==> src/rtl/fusion_ctrl.sv <==
// Timing and mode controller for the IR/CCD fusion pipeline: locks to the input
// frame, regenerates latency-aligned output counters and switches modes on frame edges.
module fusion_ctrl #(
    parameter int unsigned PERIOD_X = 864,
    parameter int unsigned PERIOD_Y = 625,
    parameter int unsigned LAT      = 1736
) (
    input  logic       pixelclk_is,
    input  logic       reset_is,
    input  logic [9:0] YSTART_IM,
    input  logic [9:0] XSTART_IM,
    input  logic [9:0] ycount_im,
    input  logic [9:0] xcount_im,
    input  logic [3:0] mode_im,
    output logic [9:0] YSTART_OM,
    output logic [9:0] XSTART_OM,
    output logic [9:0] ycount_om,
    output logic [9:0] xcount_om,
    output logic       valid_o,
    output logic       sof_o,
    output logic [1:0] sel_o,
    output logic       gray_o,
    output logic       lock_o,
    output logic [7:0] err_cnt_o
);

    localparam int unsigned FLEN     = PERIOD_X * PERIOD_Y;
    localparam logic [19:0] FLEN_M1  = 20'(FLEN - 1);
    localparam logic [19:0] FMISS    = 20'(FLEN + PERIOD_X);
    localparam logic [9:0]  X_LAST   = 10'(PERIOD_X - 1);
    localparam logic [9:0]  Y_LAST   = 10'(PERIOD_Y - 1);
    // Output (0,0) must be visible LAT cycles after the input SOF cycle, so the
    // fill count is LAT-2 and LAT==1 starts the output straight from the SOF edge.
    localparam logic [17:0] LAT_LOAD = (LAT > 1) ? 18'(LAT - 2) : 18'd0;
    localparam bit          DIRECT   = (LAT == 1);

    typedef enum logic [1:0] {IDLE, FILL, RUN} state_t;

    state_t      state, state_nx;
    logic        prev_zero, in_zero, sof_in;
    logic [19:0] fcnt;
    logic [17:0] lcnt;
    logic [3:0]  mode_pend, mode_act;
    logic [9:0]  ystart_pend, xstart_pend;
    logic        frame_err, frame_miss, x_wrap, y_wrap;
    logic        do_load, do_start, do_drop, do_err;

    assign in_zero    = (xcount_im == '0) && (ycount_im == '0);
    assign sof_in     = in_zero && !prev_zero;
    assign frame_err  = sof_in && (state != IDLE) && (fcnt != FLEN_M1);
    assign frame_miss = !sof_in && (state != IDLE) && (fcnt == FMISS);
    assign x_wrap     = (xcount_om == X_LAST);
    assign y_wrap     = (ycount_om == Y_LAST);

    always_ff @(posedge pixelclk_is or posedge reset_is) begin
        if (reset_is) state <= IDLE;
        else          state <= state_nx;
    end

    always_comb begin
        state_nx = state;
        do_load  = 1'b0;
        do_start = 1'b0;
        do_drop  = 1'b0;
        do_err   = 1'b0;
        case (state)
            IDLE: begin
                if (sof_in) begin
                    do_start = DIRECT;
                    do_load  = !DIRECT;
                    if (DIRECT) state_nx = RUN;
                    else        state_nx = FILL;
                end
            end
            FILL, RUN: begin
                if (frame_err) begin
                    do_err   = 1'b1;
                    do_drop  = 1'b1;
                    do_start = DIRECT;
                    do_load  = !DIRECT;
                    if (DIRECT) state_nx = RUN;
                    else        state_nx = FILL;
                end else if (frame_miss) begin
                    do_err   = 1'b1;
                    do_drop  = 1'b1;
                    state_nx = IDLE;
                end else if ((state == FILL) && (lcnt == '0)) begin
                    do_start = 1'b1;
                    state_nx = RUN;
                end
            end
            default: state_nx = IDLE;
        endcase
    end

    always_ff @(posedge pixelclk_is or posedge reset_is) begin
        if (reset_is) begin
            prev_zero   <= 1'b0;
            fcnt        <= '0;
            lcnt        <= '0;
            mode_pend   <= '0;
            mode_act    <= '0;
            ystart_pend <= '0;
            xstart_pend <= '0;
            YSTART_OM   <= '0;
            XSTART_OM   <= '0;
            ycount_om   <= '0;
            xcount_om   <= '0;
            valid_o     <= 1'b0;
            sof_o       <= 1'b0;
            lock_o      <= 1'b0;
            err_cnt_o   <= '0;
        end else begin
            prev_zero <= in_zero;
            if (sof_in)          fcnt <= '0;
            else if (fcnt != '1) fcnt <= fcnt + 1'b1;

            if (sof_in) begin
                mode_pend   <= mode_im;
                ystart_pend <= YSTART_IM;
                xstart_pend <= XSTART_IM;
            end

            if (do_load)                             lcnt <= LAT_LOAD;
            else if ((state == FILL) && (lcnt != '0)) lcnt <= lcnt - 1'b1;

            if (do_err && (err_cnt_o != '1)) err_cnt_o <= err_cnt_o + 1'b1;

            sof_o <= 1'b0;
            if (do_start) begin
                xcount_om <= '0;
                ycount_om <= '0;
                sof_o     <= 1'b1;
                valid_o   <= 1'b1;
                lock_o    <= 1'b1;
                mode_act  <= mode_pend;
                YSTART_OM <= ystart_pend;
                XSTART_OM <= xstart_pend;
            end else if (do_drop) begin
                valid_o <= 1'b0;
                lock_o  <= 1'b0;
            end else if (state == RUN) begin
                if (x_wrap) begin
                    xcount_om <= '0;
                    if (y_wrap) begin
                        ycount_om <= '0;
                        sof_o     <= 1'b1;
                        mode_act  <= mode_pend;
                        YSTART_OM <= ystart_pend;
                        XSTART_OM <= xstart_pend;
                    end else begin
                        ycount_om <= ycount_om + 1'b1;
                    end
                end else begin
                    xcount_om <= xcount_om + 1'b1;
                end
            end
        end
    end

    // Reserved modes 4..15 fall through to fusion.
    always_comb begin
        sel_o  = 2'd0;
        gray_o = 1'b0;
        case (mode_act)
            4'd1:    sel_o  = 2'd1;
            4'd2:    sel_o  = 2'd2;
            4'd3:    gray_o = 1'b1;
            default: ;
        endcase
    end

endmodule

==> config.mk <==
export PLATFORM = asap7
export DESIGN_NAME = fusion_ctrl
export DESIGN_NICKNAME = d
export VERILOG_FILES = /design/src/rtl/fusion_ctrl.sv
export SDC_FILE = /design/constraint.sdc
export NUM_CORES = 1
export LEC_CHECK = 0
export BUFFER_PORTS_ARGS = -buffer_cell BUFx2_ASAP7_75t_R
export CAP_MARGIN = 20
export CORE_MARGIN = 0.5
export CORE_UTILIZATION = 35
export CORNER = WC
export DETAILED_ROUTE_END_ITERATION = 12
export SETUP_SLACK_MARGIN = 10.0
export SLEW_MARGIN = 20
export SYNTH_ARGS = -nofsm -noshare
export SYNTH_HDL_FRONTEND = slang
export SYNTH_SLANG_ARGS = --single-unit
==> constraint.sdc <==
# times in ps, capacitances in fF
create_clock -name pixelclk_is -period 1461 [get_ports pixelclk_is]
set_input_delay 146.1 -clock pixelclk_is [delete_from_list [all_inputs] [get_ports pixelclk_is]]
set_output_delay 146.1 -clock pixelclk_is [all_outputs]
set_load 1 [all_outputs]
==> flow_metrics.tcl, run 1 <==
set metrics [dict create \
    drv_cap 0 \
    p_sw_frac 0.259 \
    critical_path.endpoint_type "flop" \
    finalNonFillerCells 978 \
    rsz0062_at_grt "false" \
    finalNetCount 892 \
    setup_tns_ps 0 \
    ys_types 43 \
    peakVddDrop_uv 722 \
    firstDrtPassIters 3 \
    finalMaxSlewViolations 0 \
    yosys_most_used_dff "DFFASRHQNx1" \
    fin_worst_skew_ps 8.96 \
    tightest_slew_ps 236 \
    start_util 0.358 \
    gp_congestion 0.539 \
    cts_inserted_buffers 17 \
    grt_pass1_wl_um 2900 \
    p_int_w 0.000104 \
    cts_resized 0 \
    hold_path.class "input pin to async pin" \
    antenna_left 0 \
    power.total_w 0.000143 \
    async_flop_share 1.00 \
    drt_iter0_drc 142 \
    hold_slack_ps 35.1 \
    clkTransAtPathRegs_ps 22 \
    clock.fmax_ghz 1.53 \
    drcViolationCount 0 \
    slew_headroom 0.263 \
    leakage_nw 1350 \
    clock-root-buffer "BUFx4" \
    wl_m4_um 114 \
    cpPeakStageDelay_ps 139 \
    stdcell_area_um2 115 \
    dieArea_um2 306 \
    dp.final_hpwl_um 1230 \
    timing.final.crit_period_ps 654 \
    vias 6571 \
    critPathSlowestCell "NOR2x2" \
    wl_m3_um 886 \
    switchingPower_w 0.0000369 \
    syn_avg_cell_area_um2 0.150 \
    post-route-period-util 0.448 \
    cp.required_ps 1543 \
    grt_max_degree 72 \
    synth_seq_area_share 0.473 \
    worst_setup_path_start_kind "flop" \
    syn_inst 637 \
    p_comb_frac 0.053 \
    postCtsSetupRepairBufs 0 \
    placed_area_um2 108 \
    path_cells "AND3x1 > AND5x1 > AND5x1 > AO22x2 > NOR2x2 > AOI21x1" \
    wl_um 1800 \
    crit_top_cell "AND5x1" \
    final_cell_mix "DFFASRHQNx1 (119), TIEHIx1 (119), BUFx2 (101)" \
    clockPowerShare 0.564 \
    cp.arrival_ps 736 \
    postCtsHoldBufs 0 \
    num_rows 60 \
    die_h_um 17.5 \
    grt_pass1_vias 6185 \
    clkSinkCount 119 \
    drive_gt1_frac 0.340 \
    synthToLayoutAreaGrowth_pct 20.2 \
    grt.total_usage 0.0732 \
    clk_latency_ps 124 \
    overflow 0 \
    io_pins 100 \
    synth_area_um2 95.3 \
    crit_fanout 32 \
    power.density_nw_per_um2 1250 \
    antenna-diode-count 0 \
    status "completed" \
    avgViaCountPerCell 6.72 \
    cts_tree "built" \
    setup_viol 0 \
    p_seq_frac 0.382 \
    die_x_um 17.5 \
    cts_buffer_depth 2 \
    finalHoldViolCount 0 \
    placedCellCount 943 \
    core-area_um2 266 \
    ys_warn_count 1 \
    routedWlPerCell_um 1.84 \
    portBuffers 99 \
    wl_m2_um 744 \
    htreeDepth 4 \
    worst-setup-path-type "flop to flop" \
    ys_ff_latch 119 \
]
cell families (layout without fill, tap and decap cells):
logic type | Yosys count | in the layout | synth area share
xor gates and xnor gates | 26 | 26 | 0.0438
adders and majority gates | 1 | 1 | 0.00138
DFF | 119 | 119 | 0.473
buffers and inverters | 105 | 208 | 0.0641
AOI/OAI and AO/OA | 143 | 143 | 0.170
and+or+nand+nor | 242 | 242 | 0.247
other | 1 | 119 | 0.000459
state kept, by name (all words and copies together) (netlist names), 2 cells and up:
| signal | cells |
|---|---|
| fcnt | 20 |
| xstart_pend | 10 |
| state | 2 |
| err_cnt_o | 8 |
| xcount_om | 10 |
| YSTART_OM | 10 |
| ystart_pend | 10 |
| mode_pend | 4 |
| lcnt | 18 |
| mode_act | 4 |
| XSTART_OM | 10 |
| ycount_om | 10 |
layout make-up:
type | instances | area [µm²]
tie | 119 | 5.21
sequential | 119 | 45.1
timing repair buffer | 105 | 8.56
clock inverter | 9 | 0.802
clock buffer | 22 | 4.13
multi-input combinational | 412 | 44.0
inverter | 72 | 3.19
fill | 1401 | 151
tap | 120 | 3.50
routing by layer:
| layer | track usage | part of all wire | vias up |
|---|---|---|---|
| M2 | 0.170 | 0.41 | 3697 |
| M6 | 0 | 0 | 0 |
| M4 | 0.0214 | 0.063 | 74 |
| M5 | 0.0208 | 0.030 | 0 |
| M3 | 0.147 | 0.49 | 288 |
| M7 | 0 | 0 | - |
| M1 | - | - | 2512 |
critical path: cells and delay by family (launching register included):
kind             cells  cell delay [ps]
flip-flops           1              124
AND/OR/NAND/NOR      4              323
AO/OA/AOI/OAI        2              145
power groups by stage:
stage	clock [W]	combinational (W)	sequential [W]
2_1_floorplan	0	0.00000458	0.0000561
3_3_place_gp	0	0.00000679	0.0000558
3_5_place_dp	0	0.00000680	0.0000558
4_1_cts	0.0000818	0.00000681	0.0000546
5_1_grt	0.0000842	0.00000814	0.0000545
6_report	0.0000805	0.00000761	0.0000545
worst paths after layout:
check                             start              to  slack (ps)  cells after the start
setup / recovery                fcnt[5]    YSTART_OM[2]         807                      6
hold / removal                 reset_is    err_cnt_o[4]          35                      2
setup reg to reg                fcnt[5]    YSTART_OM[2]         807                      6
hold reg to reg            mode_pend[2]     mode_act[2]          79                      1
max in group asynchronous      reset_is    ycount_om[2]        1144                      7
min in group pixelclk_is   YSTART_IM[9]  ystart_pend[9]          57                      2
stage by stage:
step | worst slack [ps] | utilization
floorplan | 752 | -
global placement | 759 | 0.408
detailed placement | 758 | 0.408
CTS | 810 | 0.426
global route | 784 | 0.431
finish | 807 | 0.431
Yosys cell counts (16+ instances only):
cell type / number / area, µm²
DFFASRHQNx1: 119 / 45.1
INVx1: 72 / 3.15
OA21x2: 65 / 6.63
NAND2x1: 48 / 4.20
AOI21x1: 33 / 3.85
AND3x1: 29 / 2.54
OR3x1: 26 / 2.27
OR4x1: 25 / 2.55
AND4x1: 24 / 2.45
NOR2x1: 21 / 1.84
AND2x2: 20 / 1.75
BUFx2: 16 / 1.17
(Power assumes the default switching activity.)
==> inputs of run 2 (changes only) <==
ABC_AREA = 1   (was unset)
clock period = 590 ps   (was 1461 ps; I/O delays follow)
==> run 2 against run 1 <==
First-iteration DRC count decreased by 38%. Cell area increased by 21%. Clock power increased to 2.6 times the previous value. Worst setup slack got worse by 770 ps. Utilization increased by 0.37 points. Clock skew decreased by 0.32 ps. Fmax increased by 18%. Sequential share of layout area decreased by 6.8 points. Non-clock buffer count increased by 82. Die area increased by 17%. Synthesized cell count increased by 21%.
==> flow_metrics.tcl, run 2 <==
set metrics [dict create \
    num_rows 66 \
    setup_ws_ps 37.1 \
    p_sw_frac 0.275 \
    finalMaxSlewViolations 0 \
    synth_top_area_frac 0.402 \
    power.total_w 0.000359 \
    leakage_nw 1640 \
    stdcell_area_um2 138 \
    ys_ff_latch 119 \
    reg_top3 "fcnt: 20 flops, lcnt: 18 flops" \
    p_seq_frac 0.355 \
    setup_viol 0 \
    cp_top_family "simple AND/OR/NAND/NOR gates" \
    worst-setup-path-type "flop to flop" \
    drt_iter0_drc 88 \
    timing.final.crit_period_ps 553 \
    antenna-diode-count 0 \
    gp_congestion 0.540 \
    hold_path.class "input pin to flop" \
    synth_area_um2 112 \
    antenna_left 0 \
    cts_tree "built" \
    worst-path-buf-inv 1 \
    die_h_um 18.9 \
    synthToLayoutAreaGrowth_pct 23.2 \
    synth_area_leaders "DFFASRHQNx1 (40%), NOR2x1 (7.2%), NAND2x1 (7.1%)" \
    setup_tns_ps 0 \
    grt_use_m4 0.0218 \
    cpPeakStageDelay_ps 107 \
    wl_um 1950 \
    wl_m4_um 127 \
    die_x_um 18.9 \
    status "completed" \
    dpl_worst_slack_ps 11.5 \
    clock.fmax_ghz 1.81 \
    firstDrtPassIters 4 \
    p_comb_frac 0.063 \
    critPathSlowestCell "DFFASRHQNx1" \
    clock-root-buffer "BUFx4" \
    io_pins 100 \
    clockPowerShare 0.582 \
    clkTransAtPathRegs_ps 24 \
    ys_warn_count 1 \
    start_util 0.353 \
    top_usage_layer "M2" \
    grt_pass1_vias 6749 \
    cts_inserted_buffers 17 \
    portBuffers 99 \
    async_flop_share 1.00 \
    drcViolationCount 0 \
    switchingPower_w 0.0000989 \
    ys_types 33 \
    cts_buffer_depth 2 \
    clkSinkCount 119 \
    tightest_slew_ps 206 \
    critical_path.endpoint_type "flop" \
    finalNetCount 1112 \
    crit_fanout 16 \
    synth_top_area_cell "DFFASRHQNx1" \
    power.density_nw_per_um2 2600 \
    rsz0062_at_grt "false" \
    cp.required_ps 680 \
    yosysMostFrequentCell "DFFASRHQNx1" \
    htreeDepth 4 \
    overflow 0 \
    fin_worst_skew_ps 8.64 \
    finalHoldViolCount 0 \
    grt_pass1_wl_um 3220 \
    timing.rr.start "lcnt[2]" \
    worst_setup_path_start_kind "flop" \
    wl_m3_um 980 \
    path_cells "NAND2x1 > NOR2x2 > NAND3x1 > NOR2x1 > NAND3x1 > NOR3x2 > NOR2x2 > BUFx6f > OAI21x1 > NAND2x2" \
    post-route-period-util 0.937 \
    final_cell_mix "BUFx2 (168), DFFASRHQNx1 (119), TIEHIx1 (119)" \
    avgViaCountPerCell 5.93 \
    syn_inst 768 \
    final_common_cell "BUFx2" \
    grtUsagem3 0.137 \
    slew_headroom 0.355 \
    dp.final_hpwl_um 1400 \
    clk_latency_ps 125 \
    dieArea_um2 358 \
    wl_m2_um 804 \
    drv_cap 0 \
    grt.total_usage 0.0692 \
    synthTopCellsByCount "DFFASRHQNx1 (119), INVx1 (118), NOR2x1 (93)" \
    p_int_w 0.000259 \
    hold_start "xcount_im[5]" \
    m2_usage 0.163 \
    peakVddDrop_uv 1190 \
    routedWlPerCell_um 1.61 \
    largest_reg_flops 20 \
    regMostFlops "fcnt" \
    cp-startpoint "lcnt[2]" \
    yosys_most_used_dff "DFFASRHQNx1" \
    placed_area_um2 128 \
    synth_seq_area_share 0.402 \
    cp.arrival_ps 643 \
    core-area_um2 319 \
    syn_avg_cell_area_um2 0.146 \
    drive_gt1_frac 0.345 \
    grt_max_degree 77 \
    vias 7178 \
]
-- run 2: cell count changes in the layout (fill, tap and decap cells not counted), moves of 27 or more --
cell / before / now
AOI21x1: 33 / 6
XOR2x2: 13 / 42
OAI21x1: 7 / 65
INVx1: 71 / 117
NOR2x1: 21 / 93
NAND2x1: 48 / 91
BUFx2: 101 / 168
NAND2x2: 0 / 32
OA21x2: 65 / 12
-- run 2: final cells by class --
cell class | instances | area, µm²
clock buffers | 21 | 4.16
clock inverters | 11 | 1.25
fillers | 1555 | 180
inverters | 125 | 5.64
multi-input cells | 497 | 58.3
flip-flops and latches | 119 | 45.1
well taps | 132 | 3.85
tie cells | 119 | 5.21
repair buffers | 187 | 14.8
-- run 2: metrics by stage --
stage | util | hold slack [ps] | instances
6_report | 0.434 | 16.2 | 1211
5_1_grt | 0.434 | 9.28 | 1211
4_1_cts | 0.429 | 12.1 | 1198
3_5_place_dp | 0.401 | 91.4 | 1117
3_3_place_gp | 0.401 | 89.5 | 1117
2_1_floorplan | - | 69.6 | 886
-- run 2: layer usage --
| layer | vias up | share of wire |
|---|---|---|
| M3 | 252 | 0.50 |
| M1 | 2845 | - |
| M6 | 0 | 0 |
| M5 | 2 | 0.019 |
| M7 | - | 0 |
| M2 | 4024 | 0.41 |
| M4 | 55 | 0.065 |
-- run 2: power groups by stage --
stage          logic [W]  clock network (W)  registers, W
3_3_place_gp   0.0000171                  0      0.000130
5_1_grt        0.0000242           0.000219      0.000127
2_1_floorplan  0.0000110                  0      0.000131
3_5_place_dp   0.0000170                  0      0.000130
6_report       0.0000227           0.000209      0.000127
4_1_cts        0.0000213           0.000213      0.000127
-- run 2: timing repair --
action,in CTS,in global routing
resized for setup,1,3
setup buffers,0,9
endpoints found under the setup margin,9,34
hold buffers,49,2
gates cloned,0,0
hold endpoints to repair,70,18
pin swaps,0,1
-- run 2: cell families after synthesis --
kind of cell / share of synthesized area
compound gates: 0.117
xor+xnor: 0.0614
buf+inv: 0.0789
flops: 0.402
other cells: 0.000389
simple gates: 0.341
-- run 2: worst paths after layout --
| kind | endpoint | slack [ps] | cells after the start |
|---|---|---|---|
| hold / removal | prev_zero | 16 | 6 |
| max in group asynchronous | lcnt[2] | 368 | 7 |
| min in group asynchronous | YSTART_OM[4] | 32 | 5 |
| hold reg to reg | err_cnt_o[7] | 90 | 1 |
| setup reg to reg | YSTART_OM[0] | 37 | 10 |
| setup / recovery | YSTART_OM[0] | 37 | 10 |
-- run 2: worst reg2reg max path, stage delays in order (launching register included) --
cell and delay [ps]:
DFFASRHQNx1 107, NAND2x1 42, NOR2x2 33, NAND3x1 41
NOR2x1 37, NAND3x1 47, NOR3x2 48, NOR2x2 48
BUFx6f 61, OAI21x1 33, NAND2x2 22
==> inputs of run 3 (changes only) <==
==> constraint.sdc (replaced) <==
# times in ps, capacitances in fF
create_clock -name pixelclk_is -period 590 [get_ports pixelclk_is]
set_input_delay 29.5 -clock pixelclk_is [delete_from_list [all_inputs] [get_ports pixelclk_is]]
set_output_delay 29.5 -clock pixelclk_is [all_outputs]
set_load 1 [all_outputs]
==> run 3 against run 2 <==
Cell area grew 1.0%. Clock skew increased by 0.45 ps. Combinational power is essentially flat. Sequential power hardly changed. Sequential share of layout area is 0.33 points lower. Die area unchanged. Critical path depth is the same. Non-clock buffer count increased by 22. Register-to-register slack got worse by 3 ps. Critical endpoint is now XSTART_OM[3].
==> flow_metrics.tcl, run 3 (synthesis results as in run 2) <==
set metrics [dict create \
    worst-setup-path-type "flop to flop" \
    grt_max_degree 79 \
    post-route-period-util 0.942 \
    timing.rr.start "lcnt[6]" \
    finalHoldViolCount 0 \
    stdcell_area_um2 140 \
    finalNetCount 1134 \
    peakVddDrop_uv 1470 \
    clock-root-buffer "BUFx4" \
    cts_tree "built" \
    crit_fanout 34 \
    fin_worst_skew_ps 9.10 \
    placed_area_um2 127 \
    slew_headroom 0.360 \
    hold_end "ystart_pend[5]" \
    portBuffers 99 \
    clk_latency_ps 125 \
    gp_congestion 0.534 \
    dieArea_um2 358 \
    vias 7324 \
    clkSinkCount 119 \
    largest_reg_flops 20 \
    hold_path.class "input pin to flop" \
    die_h_um 18.9 \
    p_int_w 0.000259 \
    antenna-diode-count 0 \
    num_rows 66 \
    fillers 1577 \
    dp.final_hpwl_um 1370 \
    status "completed" \
    reg_top3 "fcnt: 20 flops, lcnt: 18 flops" \
    clockPowerShare 0.583 \
    avgViaCountPerCell 5.94 \
    clock.fmax_ghz 1.80 \
    overflow 0 \
    drive_gt1_frac 0.358 \
    p_sw_frac 0.276 \
    firstDrtPassIters 3 \
    core-area_um2 319 \
    tightest_slew_ps 205 \
    cp.required_ps 679 \
    drcViolationCount 0 \
    wl_um 1950 \
    die_x_um 18.9 \
    rrSetupSlack_ps 34 \
    cp.arrival_ps 645 \
    drv_cap 0 \
    antenna_left 0 \
    cts_inserted_buffers 17 \
    htreeDepth 4 \
    rsz0062_at_grt "false" \
    grt_pass1_vias 7045 \
    p_seq_frac 0.354 \
    timing.final.crit_period_ps 556 \
    critical_path.endpoint_type "flop" \
    setup_tns_ps 0 \
    io_pins 100 \
    grt.total_usage 0.0696 \
    start_util 0.353 \
    final_cell_mix "BUFx2 (194), DFFASRHQNx1 (119), TIEHIx1 (119)" \
    r2r_end "XSTART_OM[3]" \
    regMostFlops "fcnt" \
    switchingPower_w 0.0000993 \
    whs_path_depth 5 \
    r2r_cells 10 \
    synthToLayoutAreaGrowth_pct 24.4 \
    p_comb_frac 0.063 \
    clkTransAtPathRegs_ps 23 \
    leakage_nw 1660 \
    routedWlPerCell_um 1.58 \
    cts_buffer_depth 2 \
    grt_pass1_wl_um 3280 \
    setup_viol 0 \
    drt_iter0_drc 158 \
    finalMaxSlewViolations 0 \
    worst_setup_path_start_kind "flop" \
    power.total_w 0.000360 \
    hold_start "YSTART_IM[5]" \
    final_common_cell "BUFx2" \
    power.density_nw_per_um2 2570 \
]
-- run 3: cell count changes in the layout (fill, tap and decap cells not counted), sizes merged --
cell	previous run	this run
BUF	208	230
-- run 3: cell type report --
| cell class | count | area [µm²] | share of cell area |
|---|---|---|---|
| Sequential cell | 119 | 45.1 | 0.323 |
| Clock buffer | 21 | 4.16 | 0.0297 |
| Inverter | 125 | 5.64 | 0.0404 |
| Clock inverter | 11 | 1.25 | 0.00897 |
| Tie cell | 119 | 5.21 | 0.0372 |
| Multi-Input combinational cell | 497 | 58.3 | 0.417 |
| Timing Repair Buffer | 209 | 16.2 | 0.116 |
| Tap cell | 132 | 3.85 | 0.0275 |
-- run 3: timing repair --
| item | 4_1_cts | 5_1_grt |
|---|---|---|
| resized for setup | 0 | 2 |
| setup endpoints to repair | 0 | 34 |
| setup buffers | 0 | 7 |
| hold buffers | 80 | 2 |
| hold endpoints to repair | 101 | 15 |
-- run 3: stage by stage --
stage               setup slack, ps  hold slack [ps]  utilization  cells
floorplan                      58.1             40.1            -    886
global placement               32.8             66.0        0.399   1110
detailed placement             27.1             66.0        0.399   1110
CTS                            22.3             9.47        0.435   1222
global route                   12.4             7.40        0.439   1233
finish                         34.2             13.7        0.439   1233
-- run 3: layer usage --
layer  GRT usage  part of all wire  wire, µm  up-vias
M7             0                 0         0        -
M6             0                 0         0        0
M5        0.0176             0.020        39        0
M4        0.0216             0.066       129       56
M3         0.140              0.50       975      291
M2         0.162              0.41       802     4087
M1             -                 -         -     2890
-- run 3: power groups by stage --
stage               clock, W  sequential [W]  combinational [W]
global placement           0        0.000130          0.0000169
floorplan                  0        0.000131          0.0000110
CTS                 0.000213        0.000127          0.0000215
finish              0.000210        0.000127          0.0000228
global route        0.000219        0.000127          0.0000244
detailed placement         0        0.000130          0.0000169
-- run 3: worst max path at each step --
stage / startpoint / endpoint / cells past startpoint
after global placement: fcnt[12] / XSTART_OM[4] / 11
after detailed placement: lcnt[0] / XSTART_OM[1] / 10
final: lcnt[6] / XSTART_OM[3] / 10
after CTS: lcnt[0] / XSTART_OM[8] / 10
after global routing: lcnt[2] / ycount_om[2] / 10
after floorplan: lcnt[0] / ycount_om[6] / 11
-- run 3: critical path: stages (launching register included) --
cell and delay, ps:
DFFASRHQNx1 112, NAND2x1 35, NOR2x1 34, NAND3x1 47, NOR2x1 37, NAND3x1 46, NOR3x2 47, NOR2x2 21
BUFx6f 63, OAI21x1 36, NAND2x2 24
